`src/rtl/note_match_judge_pkg.sv`:
```
// Shared constants for the learning-mode note judge: note light encodings,
// mid-octave note frequencies, FSM state encoding and grade values.
package note_match_judge_pkg;

    localparam int NOTE_W    = 7;
    localparam int OCT_W     = 2;
    localparam int KEY_VEC_W = NOTE_W + OCT_W;

    // One-hot note lights, do on the leftmost light
    localparam logic [NOTE_W-1:0] NOTE_DO  = 7'b1000000;
    localparam logic [NOTE_W-1:0] NOTE_RE  = 7'b0100000;
    localparam logic [NOTE_W-1:0] NOTE_MI  = 7'b0010000;
    localparam logic [NOTE_W-1:0] NOTE_FA  = 7'b0001000;
    localparam logic [NOTE_W-1:0] NOTE_SOL = 7'b0000100;
    localparam logic [NOTE_W-1:0] NOTE_LA  = 7'b0000010;
    localparam logic [NOTE_W-1:0] NOTE_SI  = 7'b0000001;

    // Mid-octave note frequencies in Hz
    localparam int FREQ_DO  = 262;
    localparam int FREQ_RE  = 294;
    localparam int FREQ_MI  = 330;
    localparam int FREQ_FA  = 349;
    localparam int FREQ_SOL = 392;
    localparam int FREQ_LA  = 440;
    localparam int FREQ_SI  = 494;

    typedef enum logic [2:0] {
        IDLE    = 3'd0,
        WAIT    = 3'd1,
        HIT     = 3'd2,
        RELEASE = 3'd3,
        WRONG   = 3'd4,
        REST    = 3'd5
    } state_t;

    localparam logic [1:0] GRADE_PERFECT = 2'd3;
    localparam logic [1:0] GRADE_GOOD    = 2'd2;
    localparam logic [1:0] GRADE_FAIR    = 2'd1;
    localparam logic [1:0] GRADE_POOR    = 2'd0;

    // Half period of the 2 Hz hint blink at 100 MHz
    localparam int HINT_HALF_PERIOD = 25_000_000;

endpackage

```
`src/rtl/note_match_judge_debounce.sv`:
```
// Vector debouncer: dout follows din once din has held one value for CYCLES
// consecutive samples. The synchroniser flop that presents din counts as the
// first sample, so dout changes CYCLES-1 edges after din does and a registered
// consumer acts CYCLES cycles after the synchroniser output changes.
// CYCLES must be at least 2.
module vec_debounce #(
    parameter int WIDTH  = 9,
    parameter int CYCLES = 2_000_000
) (
    input  logic             clk,
    input  logic             rst,
    input  logic [WIDTH-1:0] din,
    output logic [WIDTH-1:0] dout
);

    localparam int CW = $clog2(CYCLES + 1);

    logic [WIDTH-1:0] cand_q, cand_d;
    logic [WIDTH-1:0] dout_q, dout_d;
    logic [CW-1:0]    cnt_q, cnt_d;
    logic [CW-1:0]    run;

    // Count samples of the current candidate; accept it when the run is long enough
    always_comb begin
        cand_d = din;
        dout_d = dout_q;
        cnt_d  = '0;
        run    = (din != cand_q) ? CW'(1) : cnt_q + CW'(1);
        if (din != dout_q) begin
            if (run == CW'(CYCLES - 1)) begin
                dout_d = din;
            end else begin
                cnt_d = run;
            end
        end
    end

    // Candidate, run length and accepted value registers
    always_ff @(posedge clk) begin
        if (rst) begin
            cand_q <= '0;
            dout_q <= '0;
            cnt_q  <= '0;
        end else begin
            cand_q <= cand_d;
            dout_q <= dout_d;
            cnt_q  <= cnt_d;
        end
    end

    assign dout = dout_q;

endmodule

```
`src/rtl/note_match_judge.sv`:
```
// Learning-mode note judge: compares debounced key/octave presses with the
// displayed note, gates the song player through is_match and keeps hit/miss
// statistics with a performance grade.
// Optional blink hint on timeout: define MATCH_HINT_EN.
module note_match_judge
    import note_match_judge_pkg::*;
#(
    parameter int DEBOUNCE_CYCLES = 2_000_000,
    parameter int TIMEOUT_CYCLES  = 300_000_000,
    parameter int CNT_W           = 8
) (
    input  logic              clk,
    input  logic              rst,
    input  logic              enable,
    input  logic [6:0]        target_lights,
    input  logic              target_high,
    input  logic              target_low,
    input  logic [6:0]        keys,
    input  logic              oct_high,
    input  logic              oct_low,
    output logic              is_match,
    output logic [CNT_W-1:0]  hit_count,
    output logic [CNT_W-1:0]  miss_count,
    output logic [1:0]        grade,
    output logic [6:0]        hint_lights
);

    localparam int TO_W = $clog2(TIMEOUT_CYCLES);

    logic [KEY_VEC_W-1:0] sync1_q, sync1_d, sync2_q, sync2_d, deb_vec;
    logic                 deb_rst;
    logic [NOTE_W-1:0]    d_keys, tgt_prev_q, tgt_prev_d;
    logic [1:0]           press_oct;
    logic                 correct, timeout;
    state_t               state_q, state_d;
    logic [TO_W-1:0]      to_q, to_d;
    logic [CNT_W-1:0]     hit_q, hit_d, miss_q, miss_d;
    logic                 hit_inc, miss_inc;
    logic                 en_q, en_d, en_rise;
    logic [1:0]           grade_q, grade_d;
    logic [CNT_W+1:0]     h_ext, m_ext;

    // Two-stage synchroniser on the raw key/octave vector
    always_comb begin
        sync1_d = {oct_high, oct_low, keys};
        sync2_d = sync1_q;
    end

    // Debounce is held in reset while learning mode is off
    assign deb_rst = rst | ~enable;

    vec_debounce #(
        .WIDTH  (KEY_VEC_W),
        .CYCLES (DEBOUNCE_CYCLES)
    ) u_debounce (
        .clk  (clk),
        .rst  (deb_rst),
        .din  (sync2_q),
        .dout (deb_vec)
    );

    assign d_keys    = deb_vec[NOTE_W-1:0];
    assign press_oct = deb_vec[KEY_VEC_W-1 -: 2];
    assign correct   = (d_keys == target_lights) &&
                       (press_oct == {target_high, target_low}) &&
                       (target_lights != '0);
    assign timeout   = (to_q == TO_W'(TIMEOUT_CYCLES - 1));
    assign en_rise   = enable & ~en_q;
    assign tgt_prev_d = target_lights;
    assign en_d       = enable;

    // Judge FSM: next state, timeout counter and scoring events
    always_comb begin
        state_d  = state_q;
        to_d     = '0;
        hit_inc  = 1'b0;
        miss_inc = 1'b0;
        case (state_q)
            IDLE: state_d = WAIT;
            WAIT: begin
                to_d = to_q + TO_W'(1);
                if (correct) begin
                    state_d = HIT;
                    hit_inc = 1'b1;
                end else if (d_keys != '0) begin
                    state_d  = WRONG;
                    miss_inc = 1'b1;
                end else if (target_lights == '0) begin
                    state_d = REST;
                end else if (timeout) begin
                    miss_inc = 1'b1;
                    to_d     = '0;
                end
            end
            HIT:     if (target_lights != tgt_prev_q) state_d = RELEASE;
            RELEASE: if (d_keys == '0) state_d = WAIT;
            WRONG:   if (d_keys == '0) state_d = WAIT;
            REST:    if (target_lights != '0) state_d = WAIT;
            default: state_d = IDLE;
        endcase
        if (state_d != WAIT) to_d = '0;
        if (!enable) begin
            state_d  = IDLE;
            to_d     = '0;
            hit_inc  = 1'b0;
            miss_inc = 1'b0;
        end
    end

    // Saturating statistics, cleared when a new attempt starts
    always_comb begin
        hit_d  = hit_q;
        miss_d = miss_q;
        if (en_rise) begin
            hit_d  = '0;
            miss_d = '0;
        end else begin
            if (hit_inc && !(&hit_q))   hit_d  = hit_q + CNT_W'(1);
            if (miss_inc && !(&miss_q)) miss_d = miss_q + CNT_W'(1);
        end
    end

    // Grade from current counts, first matching rule wins
    always_comb begin
        h_ext = {2'b00, hit_q};
        m_ext = {2'b00, miss_q};
        if (miss_q == '0 && hit_q != '0) begin
            grade_d = GRADE_PERFECT;
        end else if ((m_ext << 2) <= h_ext) begin
            grade_d = GRADE_GOOD;
        end else if (m_ext <= h_ext) begin
            grade_d = GRADE_FAIR;
        end else begin
            grade_d = GRADE_POOR;
        end
    end

    // State, counters and input pipeline registers
    always_ff @(posedge clk) begin
        if (rst) begin
            sync1_q    <= '0;
            sync2_q    <= '0;
            state_q    <= IDLE;
            to_q       <= '0;
            hit_q      <= '0;
            miss_q     <= '0;
            grade_q    <= GRADE_POOR;
            en_q       <= 1'b0;
            tgt_prev_q <= '0;
        end else begin
            sync1_q    <= sync1_d;
            sync2_q    <= sync2_d;
            state_q    <= state_d;
            to_q       <= to_d;
            hit_q      <= hit_d;
            miss_q     <= miss_d;
            grade_q    <= grade_d;
            en_q       <= en_d;
            tgt_prev_q <= tgt_prev_d;
        end
    end

    assign is_match   = (state_q == HIT) || (state_q == REST);
    assign hit_count  = hit_q;
    assign miss_count = miss_q;
    assign grade      = grade_q;

`ifdef MATCH_HINT_EN
    localparam int PH_W = $clog2(HINT_HALF_PERIOD);

    logic            armed_q, armed_d, hint_on_q, hint_on_d, tmo_evt;
    logic [PH_W-1:0] ph_q, ph_d;

    // A timeout taken in WAIT is the only way WAIT stays WAIT with the counter at its limit
    assign tmo_evt = (state_q == WAIT) && (state_d == WAIT) && timeout;

    // Arm on first timeout of the note, then blink at the half period
    always_comb begin
        armed_d   = armed_q;
        hint_on_d = hint_on_q;
        ph_d      = ph_q;
        if (tmo_evt && !armed_q) begin
            armed_d   = 1'b1;
            hint_on_d = 1'b1;
            ph_d      = '0;
        end else if (armed_q) begin
            if (ph_q == PH_W'(HINT_HALF_PERIOD - 1)) begin
                ph_d      = '0;
                hint_on_d = ~hint_on_q;
            end else begin
                ph_d = ph_q + PH_W'(1);
            end
        end
        if (state_d != WAIT) begin
            armed_d   = 1'b0;
            hint_on_d = 1'b0;
            ph_d      = '0;
        end
    end

    // Hint blink registers
    always_ff @(posedge clk) begin
        if (rst) begin
            armed_q   <= 1'b0;
            hint_on_q <= 1'b0;
            ph_q      <= '0;
        end else begin
            armed_q   <= armed_d;
            hint_on_q <= hint_on_d;
            ph_q      <= ph_d;
        end
    end

    assign hint_lights = hint_on_q ? target_lights : '0;
`else
    assign hint_lights = '0;
`endif

endmodule
```
`config.mk`:
```
export PLATFORM = ihp-sg13g2
export DESIGN_NAME = note_match_judge
export DESIGN_NICKNAME = d
export VERILOG_FILES = /design/src/rtl/note_match_judge_pkg.sv /design/src/rtl/note_match_judge_debounce.sv /design/src/rtl/note_match_judge.sv
export SDC_FILE = /design/constraint.sdc
export NUM_CORES = 1
export LEC_CHECK = 0
export ABC_AREA = 1
export BUFFER_PORTS_ARGS = -buffer_cell sg13g2_buf_4
export CAP_MARGIN = 30
export CELL_PAD_IN_SITES_DETAIL_PLACEMENT = 1
export CELL_PAD_IN_SITES_GLOBAL_PLACEMENT = 1
export CORE_MARGIN = 20
export CORE_UTILIZATION = 25
export CTS_CLUSTER_SIZE = 5
export DETAILED_ROUTE_END_ITERATION = 10
export GPL_TIMING_DRIVEN = 1
export PLACE_DENSITY_LB_ADDON = 0.1
export SLEW_MARGIN = 20
export SYNTH_ARGS = -nofsm -noshare
export SYNTH_HDL_FRONTEND = slang
export SYNTH_SLANG_ARGS = --single-unit
```
`constraint.sdc`:
```
create_clock -name clk -period 5.2 [get_ports clk]
set_input_delay 0.78 -clock clk [delete_from_list [all_inputs] [get_ports clk]]
set_output_delay 0.78 -clock clk [all_outputs]
set_load 0.1 [all_outputs]
```
# --- After elaboration in Yosys (flattened, before gate mapping) ---
# Index checks and enable logic that the tools add are counted.
totals:
  ff_bits: 115
  latch_bits: 0
  ramBits: 0
  mem_bits_ro: 0
  output_inout_bits: 26
  elab_cells: 84
  mem_count: 0
classes:
  add_sub_neg: 4
  mul: 0
  div: 0
  n_lt_le_gt_ge: 2
  eq_ne: 13
  shift: 0
  muxes: 24
  bitwise: 6
  n_reduce_logical: 23
ops:
  columns: ["operator", "count"]
  rows:
  - ["two-way mux 29 bit", 4]
  - ["adder 29 x 1 -> 29 bit (second input constant)", 1]
  - ["== test 29 bit (second input constant)", 1]
  - ["adder 21 x 1 -> 21 bit (second input constant)", 1]
  - ["== test 21 bit (second input constant)", 1]
  - ["two-way mux 21 bit", 1]
  - ["two-way mux 3 bit", 6]
  - ["!= test 9 bit", 2]
  - ["adder 8 x 1 -> 8 bit (second input constant)", 2]
  - ["AND reduction 8 bit", 2]
  - ["case mux 3 bit (5 select lines)", 1]
  - ["zero test 7 bit", 2]
  - ["nonzero test 7 bit", 2]
  - ["<= comparator 10 x 8 -> 1 bit", 1]
  - ["two-way mux 1 bit", 10]
  - ["<= comparator 8 bit", 1]
  - ["zero test 8 bit", 1]
  - ["nonzero test 8 bit", 1]
  - ["== test 7 bit", 1]
  - ["!= test 7 bit", 1]
  - ["== test 3 x 2 -> 1 bit (second input constant)", 2]
  - ["== test 3 bit (second input constant)", 2]
  - ["OR reduction 2 bit", 3]
  - ["logical AND 1 bit", 5]
  - ["13 further kinds", 18]

# --- Longest topological paths before layout ---
# Gate-level depths: netlist of the first run.
depth:
  word_depth: 8
  depth_mapped: 25

# --- By module ---
# A second synthesis of the first run with hierarchy kept.
hier_totals:
  cells_unflattened: 718
  area_unflattened_um2: 10813.4
by_module_without_submodules:
  columns: ["module", "n_inst", "cells_each", "area_each_um2", "seq_area_each_um2"]
  rows:
  - ["note_match_judge", 1, 438, 6729.3, 3723.1]
  - ["vec_debounce", 1, 280, 4084.1, 1910.6]

# --- Worst setup path before layout of the first run ---
# Ideal clock, no wire load.
synth_path:
  kind: "in2reg"
  from: "input target_lights[3]"
  to: "register miss_q[7], in the netlist miss_count[7]"
  arrival_ps: 2082
  required_time_ps: 5074
  slack_ps: 2991
  path_stages: 15
  path_cell_list: "inv_1 nand4_1 nor4_1 nor3_1 nand4_1 nand2_1 nor3_1 nand2_1 nor3_1 nand2_1 nor2_1 nand2_1 nor2_1 inv_1 a21oi_1"
synth_between:
  elab_chain_len: 7
  word_cells_on_any_way: 11
synth_lines:
  columns: ["item", "line_no", "source"]
  rows:
  - ["start: declaration", "note_match_judge.sv:15", "input logic [6:0] target_lights,"]
  - ["zero test 7 bit / == test 7 bit (equally long branches)", "note_match_judge.sv:88, note_match_judge.sv:64", null]
  - ["two-way mux 1 bit / logical AND 1 bit (equally long branches)", "note_match_judge.sv:88, note_match_judge.sv:64", null]
  - ["two-way mux 1 bit / logical AND 1 bit (equally long branches)", "note_match_judge.sv:85, note_match_judge.sv:65", null]
  - ["two-way mux 1 bit (*)", "note_match_judge.sv:82", "if (correct) begin"]
  - ["two-way mux 1 bit (*)", "note_match_judge.sv:78", "case (state_q)"]
  - ["two-way mux 1 bit (*)", "note_match_judge.sv:102", "if (!enable) begin"]
  - ["logical AND 1 bit (*)", "note_match_judge.sv:119", "if (miss_inc && !(&miss_q)) miss_d = miss_q + CNT_W'(1);"]
  - ["end signal: assignment", "note_match_judge.sv:156", "miss_q <= miss_d;"]
  - ["end: declaration", "note_match_judge.sv:37", "logic [CNT_W-1:0] hit_q, hit_d, miss_q, miss_d;"]
# Mark *: on every way between the ends. The rest lies on a longest branch, timed or not.
# A chain may end at the register's enable or synchronous reset.

# --- Worst setup path in the final report of the first run ---
layout_path:
  from: "register u_debounce.cnt_q[0]"
  to: "register u_debounce.dout_q[1], in the netlist u_debounce.dout[1]"
layout_between:
  elab_chain_len: 4
layout_lines:
  columns: ["item", "line_no", "source"]
  rows:
  - ["start: declaration", "note_match_judge_debounce.sv:20", "logic [CW-1:0] cnt_q, cnt_d;"]
  - ["start signal: assignment", "note_match_judge_debounce.sv:47", "cnt_q <= cnt_d;"]
  - ["adder 21 x 1 -> 21 bit", "note_match_judge_debounce.sv:28", "run = (din != cand_q) ? CW'(1) : cnt_q + CW'(1);"]
  - ["two-way mux 21 bit", "note_match_judge_debounce.sv:28", null]
  - ["== test 21 bit", "note_match_judge_debounce.sv:30", "if (run == CW'(CYCLES - 1)) begin"]
  - ["AND reduction 2 bit (no source line)", null, null]
  - ["end signal: assignment", "note_match_judge_debounce.sv:46", "dout_q <= dout_d;"]
  - ["end: declaration", "note_match_judge_debounce.sv:19", "logic [WIDTH-1:0] dout_q, dout_d;"]
# No other way between the ends.

==> results.sh, run 1 <==
export IMPL_multiplexer_share_of_the_synthesized_area=0
export IMPL_routed_wirelength_mm=21.5
export IMPL_critical_path_arrival_ns=2.89
export IMPL_placeable_core_area_um2=42700
export IMPL_grt_antenna_before_repair=0
export IMPL_place_gp_congestion=0.488
export IMPL_main_combinational_cell_family_by_area_after_synthesis="simple AND/OR/NAND/NOR gates"
export IMPL_hold_class="reg2reg"
export IMPL_nFillCells=3116
export IMPL_cts_tree="done"
export IMPL_grt_max_degree=17
export IMPL_switching_power_mw=0.423
export IMPL_yosysTopAreaCellShare=0.511
export IMPL_fp_dieH_um=250
export IMPL_post_route_cells_drive_above_1_share=0.122
export IMPL_yosysMostFrequentCell="sg13g2_dfrbpq_1"
export IMPL_clockPowerShare=0.499
export IMPL_maxCapViolCount=0
export IMPL_postSynthRegisterBits=115
export IMPL_slew_limit_headroom=0.837
export IMPL_worst_setup_path_start_kind="flip-flop"
export IMPL_criticalPathCategory="reg2reg"
export IMPL_grt_pass1_wl_mm=34.9
export IMPL_drc=0
export IMPL_power_share_switching=0.164
export IMPL_netlist_top_cells_area="sg13g2_dfrbpq_1 (51%), sg13g2_nor2_1 (6.8%), sg13g2_nand2_1 (5.9%)"
export IMPL_ios=47
export IMPL_viasPerCell=5.19
export IMPL_synthDistinctLibCells=32
export IMPL_synthDominantAreaCellType="sg13g2_dfrbpq_1"
export IMPL_final_antenna_net_count=0
export IMPL_ys_dominant_reg_cell="sg13g2_dfrbpq_1"
export IMPL_cts_root_buf="sg13g2_buf_8"
export IMPL_fin_worst_skew_ns=0.0124
export IMPL_holdBufCountCts=0
export IMPL_power_leakage_nw=1780
export IMPL_power_density_nw_per_um2=185
export IMPL_drt_iter0_markers=127
export IMPL_tightestPinTransition_ns=0.408
export IMPL_ys_top_cells_by_count="sg13g2_dfrbpq_1 (115), sg13g2_inv_1 (106), sg13g2_nor2_1 (103)"
export IMPL_clock_fmax_mhz=378
export IMPL_number_of_tap_cells_added_at_floorplan=0
export IMPL_diodes=0
export IMPL_synthesis_area_per_instance_um2=14.6
export IMPL_clk_pin_slew_ns=0.02
export IMPL_cts_resized_gates=0
export IMPL_global_route_usage_total=0.0482
export IMPL_intPower_mw=2.15
export IMPL_numCtsBuffers=49
export IMPL_maxSlewViolCount=0
export IMPL_r2r_cells=17
export IMPL_wire_per_inst_um=22.2
export IMPL_synth_compound_area_share=0.0489
export IMPL_finalSetupViolCount=0
export IMPL_area_growth_pct=26.7
export IMPL_grt_overflow_total=0
export IMPL_critical_path_peak_fanout=8
export IMPL_buffer_ports_inserted=39
export IMPL_cts_buffer_depth=3
export IMPL_cts_num_sinks=115
export IMPL_outcome="finished, violations left"
export IMPL_drt_first_pass_iters=4
export IMPL_die_area_um2=62500
export IMPL_finalWorstPathRequiredPeriod_ns=2.65
export IMPL_synthesis_area_um2=11000
export IMPL_failed_checks="max-fanout violations"
export IMPL_combPwrFrac=0.030
export IMPL_timing_final_hold_violations=0
export IMPL_min_path_cells=1
export IMPL_initial_utilization=0.258
export IMPL_peakVddDrop_mv=2.26
export IMPL_h_tree_depth=5
export IMPL_drv_fanout=1
export IMPL_worst_setup_path_end_kind="flip-flop"
export IMPL_power_frac_seq=0.472
export IMPL_dp_cells=904
export IMPL_fin_tns_setup_ns=0
export IMPL_worstSkewPairLatency_ns=0.37
export IMPL_sequential_cell_area_fraction_in_the_yosys_report=0.511
export IMPL_cts_repair_timing_setup_buffer_count=0
export IMPL_row_count=54
export IMPL_cp_data_required_time_ns=5.44
export IMPL_layoutNonFillerInstCount=966
export IMPL_die_width_um=250
export IMPL_part_of_the_cycle_the_worst_path_needs=0.509
export IMPL_grt_pass1_vias=5603
export IMPL_synth_xor_xnor_area_share=0.0343
export IMPL_detailed_place_hpwl_mm=16.8
export IMPL_ys_warn_count=1
export IMPL_finish_net_count=976
export IMPL_syn_inst=753
export IMPL_synth_simple_gate_area_share=0.331
export IMPL_rsz0062_at_grt="no"
export IMPL_via_count=5010
## layout by cell type (no fill, tap or decap), types with 12 or more instances in the layout
cell,n
sg13g2_a21oi_1,26
sg13g2_a22oi_1,14
sg13g2_buf_1,18
sg13g2_buf_16,16
sg13g2_buf_4,39
sg13g2_buf_8,33
sg13g2_dfrbpq_1,115
sg13g2_inv_1,119
sg13g2_nand2_1,89
sg13g2_nand3_1,37
sg13g2_nand4_1,32
sg13g2_nor2_1,103
sg13g2_nor2b_1,49
sg13g2_nor3_1,54
sg13g2_nor4_1,12
sg13g2_o21ai_1,12
sg13g2_tiehi,115
sg13g2_xnor2_1,15
## layout make-up
type                            instances  area (µm²)  area share
Sequential cell                       115        5630       0.404
Multi-Input combinational cell        502        4570       0.327
Clock buffer                           49        1500       0.108
Tie cell                              122         885      0.0635
Timing Repair Buffer                   57         697      0.0499
Inverter                              108         595      0.0427
Clock inverter                         13        70.8     0.00507
## critical path, stage by stage, from the launching register on
cell             delay (ns)
sg13g2_dfrbpq_1        0.23
sg13g2_nand2_2         0.09
sg13g2_nor3_2          0.11
sg13g2_nand4_1         0.19
sg13g2_nor3_2          0.14
sg13g2_nand4_1         0.26
sg13g2_nor2_1          0.16
sg13g2_nand3_1         0.18
sg13g2_nor2_2          0.11
sg13g2_nand3_1         0.10
sg13g2_nor2b_1         0.10
sg13g2_nor2_1          0.07
sg13g2_nor3_2          0.11
sg13g2_buf_1           0.19
sg13g2_nand3_1         0.16
sg13g2_buf_1           0.17
sg13g2_nand2_1         0.05
sg13g2_nor2b_1         0.10
## power groups by stage
stage	clock network (mW)	logic [mW]	registers, mW
after floorplan	0	0.0526	1.22
after global placement	0	0.0770	1.23
after detailed placement	0	0.0762	1.23
after CTS	1.31	0.0764	1.22
after global routing	1.37	0.0863	1.22
final	1.29	0.0761	1.22
## metrics by stage
stage	area, µm²	util	setup WS [ns]	hold slack, ns	total power [mW]
after floorplan	11900	-	2.99	0.246	1.28
after global placement	12400	0.290	2.34	0.248	1.30
after detailed placement	12400	0.290	2.36	0.251	1.30
after CTS	14000	0.327	2.50	0.256	2.61
after global routing	14000	0.327	2.12	0.273	2.67
final	14000	0.327	2.55	0.258	2.58
## path summary, 6_finish.rpt
check                      startpoint                 end  slack (ns)
hold / removal             sync1_q[1]          sync2_q[1]        0.26
setup / recovery  u_debounce.cnt_q[0]  u_debounce.dout[1]        2.55
setup reg to reg  u_debounce.cnt_q[0]  u_debounce.dout[1]        2.55
hold reg to reg            sync1_q[1]          sync2_q[1]        0.26
## state kept, by name (all words and copies together) (netlist names)
signal,cells
to_q,29
hit_count,8
u_debounce.cand_q,9
tgt_prev_q,7
sync1_q,9
grade,2
state_q,3
u_debounce.dout,9
u_debounce.cnt_q,21
en_q,1
miss_count,8
sync2_q,9
## per-layer routing
layer	vias up	GRT usage	wire length, µm
Metal1	2825	-	-
Metal2	2177	0.117	11800
Metal3	8	0.0799	9650
Metal4	0	0	51
Metal5	-	0	0
## kinds of logic (layout without fill, tap and decap cells)
family / count (synthesis) / after routing
AOI/OAI and AO/OA: 55 / 55
xor gates and xnor gates: 26 / 26
DFF: 115 / 115
buffers and inverters: 134 / 227
and+or+nand+nor: 421 / 421
other: 2 / 122
Note: power is estimated with default switching activity, not from simulation.
==> inputs of run 2 (changes only) <==
Clock period 5.2 ns to 2.4 ns, I/O delays scaled along.
==> run 2 against run 1 <==
The run still ends with max-fanout violations unresolved. Flip-flop and latch count is the same. Cell count increased by 6.2%. Die area stayed put. Non-clock buffer count is 60 higher. Sequential power rose by 120%. Worst setup slack got worse by 2.4 ns. Combinational power increased by 130%. Sequential share of layout area down 1.5 points. Worst hold slack got worse by 0.12 ns. Utilization up 1.3 points. First-iteration DRC count decreased by 8.7%. Largest cell class unchanged.
==> results.sh, run 2 (synthesis gave the netlist of run 1 again) <==
export IMPL_critical_path_max_stage_delay_ns=0.18
export IMPL_maxSlewViolCount=0
export IMPL_cts_num_sinks=115
export IMPL_power_leakage_nw=1750
export IMPL_timing_hold_worst_start="keys[3]"
export IMPL_timing_rr_end="u_debounce.dout[7]"
export IMPL_place_gp_congestion=0.486
export IMPL_grt_pass1_wl_mm=36.2
export IMPL_finish_net_count=1036
export IMPL_h_tree_depth=5
export IMPL_final_design_area_no_fill_um2=14500
export IMPL_mostFrequentLayoutCells="sg13g2_inv_1 (117), sg13g2_tiehi (115), sg13g2_dfrbpq_1 (110)"
export IMPL_clk_pin_slew_ns=0.02
export IMPL_min_path_cells=2
export IMPL_wl_metal4_um=121
export IMPL_ios=47
export IMPL_drv_fanout=1
export IMPL_outcome="finished, violations left"
export IMPL_placeable_core_area_um2=42700
export IMPL_worstSkewPairLatency_ns=0.37
export IMPL_route_layer_metal2_wl_mm=12.3
export IMPL_final_core_utilization=0.340
export IMPL_max_reg_flops=29
export IMPL_cts_buffer_depth=3
export IMPL_tightestPinTransition_ns=0.322
export IMPL_power_density_nw_per_um2=386
export IMPL_timing_critical_path_slowest_stage_cell="sg13g2_dfrbpq_2"
export IMPL_rsz0062_at_grt="yes"
export IMPL_failed_checks="max-fanout violations"
export IMPL_global_route_usage_total=0.0503
export IMPL_fp_dieH_um=250
export IMPL_die_area_um2=62500
export IMPL_p_total_mw=5.61
export IMPL_finalWorstPathRequiredPeriod_ns=2.23
export IMPL_initial_utilization=0.258
export IMPL_routed_wirelength_mm=22.6
export IMPL_detailed_place_hpwl_mm=17.2
export IMPL_worst_setup_path_start_kind="flip-flop"
export IMPL_row_count=54
export IMPL_path_delay_family="simple AND/OR/NAND/NOR gates"
export IMPL_grt_pass1_vias=5754
export IMPL_grt_most_used_layer="Metal2"
export IMPL_criticalPathCategory="reg2reg"
export IMPL_wire_per_inst_um=22.1
export IMPL_number_of_tap_cells_added_at_floorplan=0
export IMPL_placed_cell_area_um2=12600
export IMPL_r2r_slack_ns=0.17
export IMPL_drt_iter0_markers=116
export IMPL_r2r_cells=18
export IMPL_maxCapViolCount=0
export IMPL_hold_class="in2reg"
export IMPL_via_count=5168
export IMPL_drt_first_pass_iters=4
export IMPL_critical_path_arrival_ns=2.48
export IMPL_drc=0
export IMPL_diodes=0
export IMPL_wl_metal3_mm=10.2
export IMPL_dp_slack_ns=0.0209
export IMPL_fin_worst_skew_ns=0.0132
export IMPL_timing_critical_path_cells="nand2_2 > nor3_2 > nand4_1 > nor3_2 > nand4_1 > buf_2 > nor2_2 > nand3_1 > nor2_2 > nand3_1 > nor2b_2 > nor2_2 > nor3_2 > nand3_1 > buf_1 > buf_1 > nor2b_1 > nor2_1"
export IMPL_numCtsBuffers=49
export IMPL_fin_hold_ws_ns=0.141
export IMPL_final_antenna_net_count=0
export IMPL_clock_fmax_mhz=448
export IMPL_cp_data_required_time_ns=2.65
export IMPL_post_route_cells_drive_above_1_share=0.141
export IMPL_cts_root_buf="sg13g2_buf_8"
export IMPL_grt_antenna_before_repair=0
export IMPL_grt_metal4_usage=0
export IMPL_area_growth_pct=31.7
export IMPL_peakVddDrop_mv=7.26
export IMPL_slew_limit_headroom=0.872
export IMPL_hold_path_end="sync1_q[3]"
export IMPL_part_of_the_cycle_the_worst_path_needs=0.930
export IMPL_grt_max_degree=17
export IMPL_grt_use_metal2=0.120
export IMPL_groute_layer_metal3_usage=0.0844
export IMPL_cts_tree="done"
export IMPL_grt_overflow_total=0
export IMPL_timing_final_hold_violations=0
export IMPL_die_width_um=250
export IMPL_buffer_ports_inserted=39
export IMPL_viasPerCell=5.04
export IMPL_crit_buf_inv=3
export IMPL_worst_setup_path_end_kind="flip-flop"
export IMPL_holdBufCountCts=0
export IMPL_finalSetupViolCount=0
export IMPL_final_common_cell="sg13g2_inv_1"
export IMPL_critical_path_peak_fanout=4
export IMPL_largest_registers="to_q (29), u_debounce.cnt_q (21)"
export IMPL_top_register="to_q"
export IMPL_regToRegStartpoint="u_debounce.cnt_q[1]"
export IMPL_layout_setup_ws_ns=0.168
run 2: layer usage:
| layer | part of all wire | vias up |
|---|---|---|
| Metal1 | - | 2947 |
| Metal3 | 0.45 | 18 |
| Metal5 | 0 | - |
| Metal4 | 0.0053 | 0 |
| Metal2 | 0.54 | 2203 |
run 2: cell type report:
cell class	instances	area, µm²
clock buffer	49	1500
clock inverter	13	70.8
fill	3119	28200
inverter	108	599
multi-input combinational	502	4620
sequential	115	5640
tie	122	885
timing repair buffer	117	1180
run 2: worst register-to-register path: cells and delay by family (launching register included):
kind / cells / stage delay [ns]
buf+inv: 3 / 0.28
flops: 1 / 0.18
simple gates: 15 / 1.66
run 2: worst max path at each step:
stage	startpoint	to	slack [ns]	depth (start not counted)
global route	u_debounce.cnt_q[0]	u_debounce.cnt_q[1]	-0.09	18
floorplan	u_debounce.cnt_q[0]	u_debounce.cnt_q[11]	0.34	18
CTS	u_debounce.cnt_q[2]	u_debounce.dout[5]	0.02	15
detailed placement	to_q[0]	to_q[26]	0.02	22
global placement	to_q[0]	to_q[26]	0.01	22
finish	u_debounce.cnt_q[1]	u_debounce.dout[7]	0.17	18
run 2: through the flow:
stage / std cells / setup TNS (ns)
final: 1026 / 0
after global routing: 1026 / -1.40
after CTS: 994 / 0
after detailed placement: 930 / 0
after global placement: 930 / 0
after floorplan: 873 / 0
run 2: power breakdown:
group / total, mW / switching, mW / internal, mW
logic: 0.175 / 0.118 / 0.0571
registers: 2.63 / 0.00877 / 2.62
clock network: 2.80 / 0.807 / 1.99
run 2: timing repair:
action,in CTS,in global routing
setup buffers,2,32
setup endpoints to repair,1,35
pin swaps,1,29
resized for setup,0,23
==> inputs of run 3 (changes only) <==
Settings changed: CORE_UTILIZATION 25 to 43.
==> run 3 against run 2 <==
The flow still finishes with violations (max-fanout violations). Routed wire length increased by 3.3%. Design area increased by 0.69%. Flip-flop and latch count is the same. Utilization is 25 points higher. Register-to-register slack worse by 0.13 ns. First-iteration DRC count is 110% higher. Critical endpoint is now u_debounce.dout[2].
==> results.sh, run 3 (synthesis gave the netlist of run 1 again) <==
export IMPL_outcome="finished, violations left"
export IMPL_failed_checks="max-fanout violations"
export IMPL_drt_first_pass_iters=4
export IMPL_max_reg_flops=29
export IMPL_global_route_usage_total=0.0776
export IMPL_switching_power_mw=0.915
export IMPL_placeable_core_area_um2=24800
export IMPL_tightestPinTransition_ns=0.304
export IMPL_slew_limit_headroom=0.879
export IMPL_worst_setup_path_end_kind="flip-flop"
export IMPL_finalSetupViolCount=0
export IMPL_clk_pin_slew_ns=0.03
export IMPL_mostFrequentLayoutCells="sg13g2_inv_1 (118), sg13g2_tiehi (115), sg13g2_dfrbpq_1 (112)"
export IMPL_worstSkewPairLatency_ns=0.36
export IMPL_final_antenna_net_count=0
export IMPL_routed_wirelength_mm=23.4
export IMPL_critical_path_arrival_ns=2.60
export IMPL_top_register="to_q"
export IMPL_buffer_ports_inserted=39
export IMPL_hold_path_end="sync1_q[1]"
export IMPL_post_route_cells_drive_above_1_share=0.158
export IMPL_p_total_mw=5.59
export IMPL_fin_worst_skew_ns=0.00426
export IMPL_fp_dieH_um=200
export IMPL_power_density_nw_per_um2=382
export IMPL_final_common_cell="sg13g2_inv_1"
export IMPL_number_of_tap_cells_added_at_floorplan=0
export IMPL_cts_root_buf="sg13g2_buf_8"
export IMPL_combPwrFrac=0.033
export IMPL_criticalPathCategory="reg2reg"
export IMPL_h_tree_depth=5
export IMPL_r2r_cells=21
export IMPL_die_width_um=200
export IMPL_timing_final_hold_violations=0
export IMPL_min_path_cells=2
export IMPL_diodes=0
export IMPL_maxCapViolCount=0
export IMPL_grt_max_degree=17
export IMPL_place_gp_congestion=0.493
export IMPL_dp_cells=919
export IMPL_critical_path_peak_fanout=5
export IMPL_nFillCells=1693
export IMPL_grt_pass1_vias=5651
export IMPL_clock_fmax_mhz=424
export IMPL_maxSlewViolCount=0
export IMPL_regToRegStartpoint="u_debounce.cnt_q[1]"
export IMPL_grt_pass1_wl_mm=36.2
export IMPL_cp_data_required_time_ns=2.64
export IMPL_clockPowerShare=0.496
export IMPL_initial_utilization=0.445
export IMPL_layoutNonFillerInstCount=1028
export IMPL_via_count=5525
export IMPL_numCtsBuffers=49
export IMPL_timing_hold_worst_start="keys[1]"
export IMPL_power_share_switching=0.164
export IMPL_finish_net_count=1038
export IMPL_die_area_um2=40000
export IMPL_hold_class="in2reg"
export IMPL_viasPerCell=5.37
export IMPL_grt_antenna_before_repair=0
export IMPL_r2r_slack_ns=0.04
export IMPL_drt_iter0_markers=247
export IMPL_peakVddDrop_mv=16.9
export IMPL_power_leakage_nw=615
export IMPL_detailed_place_hpwl_mm=17.2
export IMPL_rsz0062_at_grt="yes"
export IMPL_wire_per_inst_um=22.8
export IMPL_drc=0
export IMPL_intPower_mw=4.67
export IMPL_worst_setup_path_start_kind="flip-flop"
export IMPL_ios=47
export IMPL_largest_registers="to_q (29), u_debounce.cnt_q (21)"
export IMPL_finalWorstPathRequiredPeriod_ns=2.36
export IMPL_power_frac_seq=0.472
export IMPL_part_of_the_cycle_the_worst_path_needs=0.982
export IMPL_cts_num_sinks=115
export IMPL_grt_overflow_total=0
export IMPL_cts_buffer_depth=3
export IMPL_timing_rr_end="u_debounce.dout[2]"
export IMPL_cts_tree="done"
export IMPL_area_growth_pct=32.6
export IMPL_drv_fanout=1
export IMPL_row_count=41
## run 3: changes by cell type in the layout (fill, tap and decap cells not counted), sizes merged
cell / before / now
buf: 166 / 168
## run 3: power by group through the flow
stage	sequential, mW	combinational, mW	clock (mW)
floorplan	2.65	0.114	0
global placement	2.65	0.165	0
detailed placement	2.65	0.169	0
CTS	2.63	0.170	2.80
global route	2.63	0.203	2.92
finish	2.63	0.182	2.77
## run 3: per-layer routing
metal | vias to the layer above | wire, µm | track usage | share of wire
Metal5 | - | 26 | 0 | 0.0011
Metal2 | 2479 | 13800 | 0.206 | 0.59
Metal3 | 85 | 9200 | 0.115 | 0.39
Metal4 | 6 | 395 | 0 | 0.017
Metal1 | 2955 | - | - | -
## run 3: repair_timing
item                                    in CTS  in global routing
pin swaps                                    5                 30
endpoints found under the setup margin       5                 37
gates resized for setup                      2                 40
setup buffers                                7                 42
hold buffers                                 0                  0
## run 3: final cells by class
class / count / area [µm²] / share of cell area
inverters: 108 / 601 / 0.0411
flip-flops and latches: 115 / 5640 / 0.386
tie cells: 122 / 885 / 0.0606
multi-input cells: 502 / 4680 / 0.321
clock inverters: 13 / 70.8 / 0.00485
repair buffers: 119 / 1220 / 0.0835
clock buffers: 49 / 1500 / 0.103
## run 3: worst max path at each step
stage	startpoint	to	slack (ns)	cells after the start
4_1_cts	u_debounce.cnt_q[1]	u_debounce.dout[2]	0.02	18
3_3_place_gp	u_debounce.cnt_q[1]	u_debounce.dout[5]	0.02	15
5_1_grt	u_debounce.cnt_q[1]	u_debounce.dout[5]	-0.15	18
2_1_floorplan	u_debounce.cnt_q[0]	u_debounce.cnt_q[11]	0.34	18
3_5_place_dp	u_debounce.cnt_q[1]	u_debounce.dout[5]	0.02	15
6_report	u_debounce.cnt_q[1]	u_debounce.dout[2]	0.04	21
## run 3: critical path, stage by stage (launching register included)
cell	delay, ns
sg13g2_dfrbpq_2	0.19
sg13g2_nand2_2	0.07
sg13g2_nor3_2	0.13
sg13g2_nand4_1	0.17
sg13g2_nor3_2	0.15
sg13g2_nand4_1	0.16
sg13g2_buf_2	0.13
sg13g2_nor2_2	0.08
sg13g2_nand3_1	0.19
sg13g2_buf_1	0.12
sg13g2_nand2_1	0.04
sg13g2_nor2b_2	0.04
sg13g2_nor2_1	0.07
sg13g2_nand2_1	0.06
sg13g2_nor2b_1	0.06
sg13g2_nand2_1	0.06
sg13g2_nor2b_2	0.09
sg13g2_nand3_1	0.12
sg13g2_buf_2	0.14
sg13g2_nand2_2	0.04
sg13g2_nand2_2	0.05
sg13g2_nor2b_2	0.06
## run 3: metrics by stage
step	setup WS (ns)	util	area, µm²	setup TNS (ns)	hold slack (ns)
2_1_floorplan	0.344	-	11900	0	0.246
3_3_place_gp	0.0155	0.505	12500	0	0.248
3_5_place_dp	0.0170	0.505	12500	0	0.252
4_1_cts	0.0158	0.571	14100	0	0.121
5_1_grt	-0.153	0.590	14600	-3.55	0.105
6_report	0.0423	0.590	14600	0	0.145
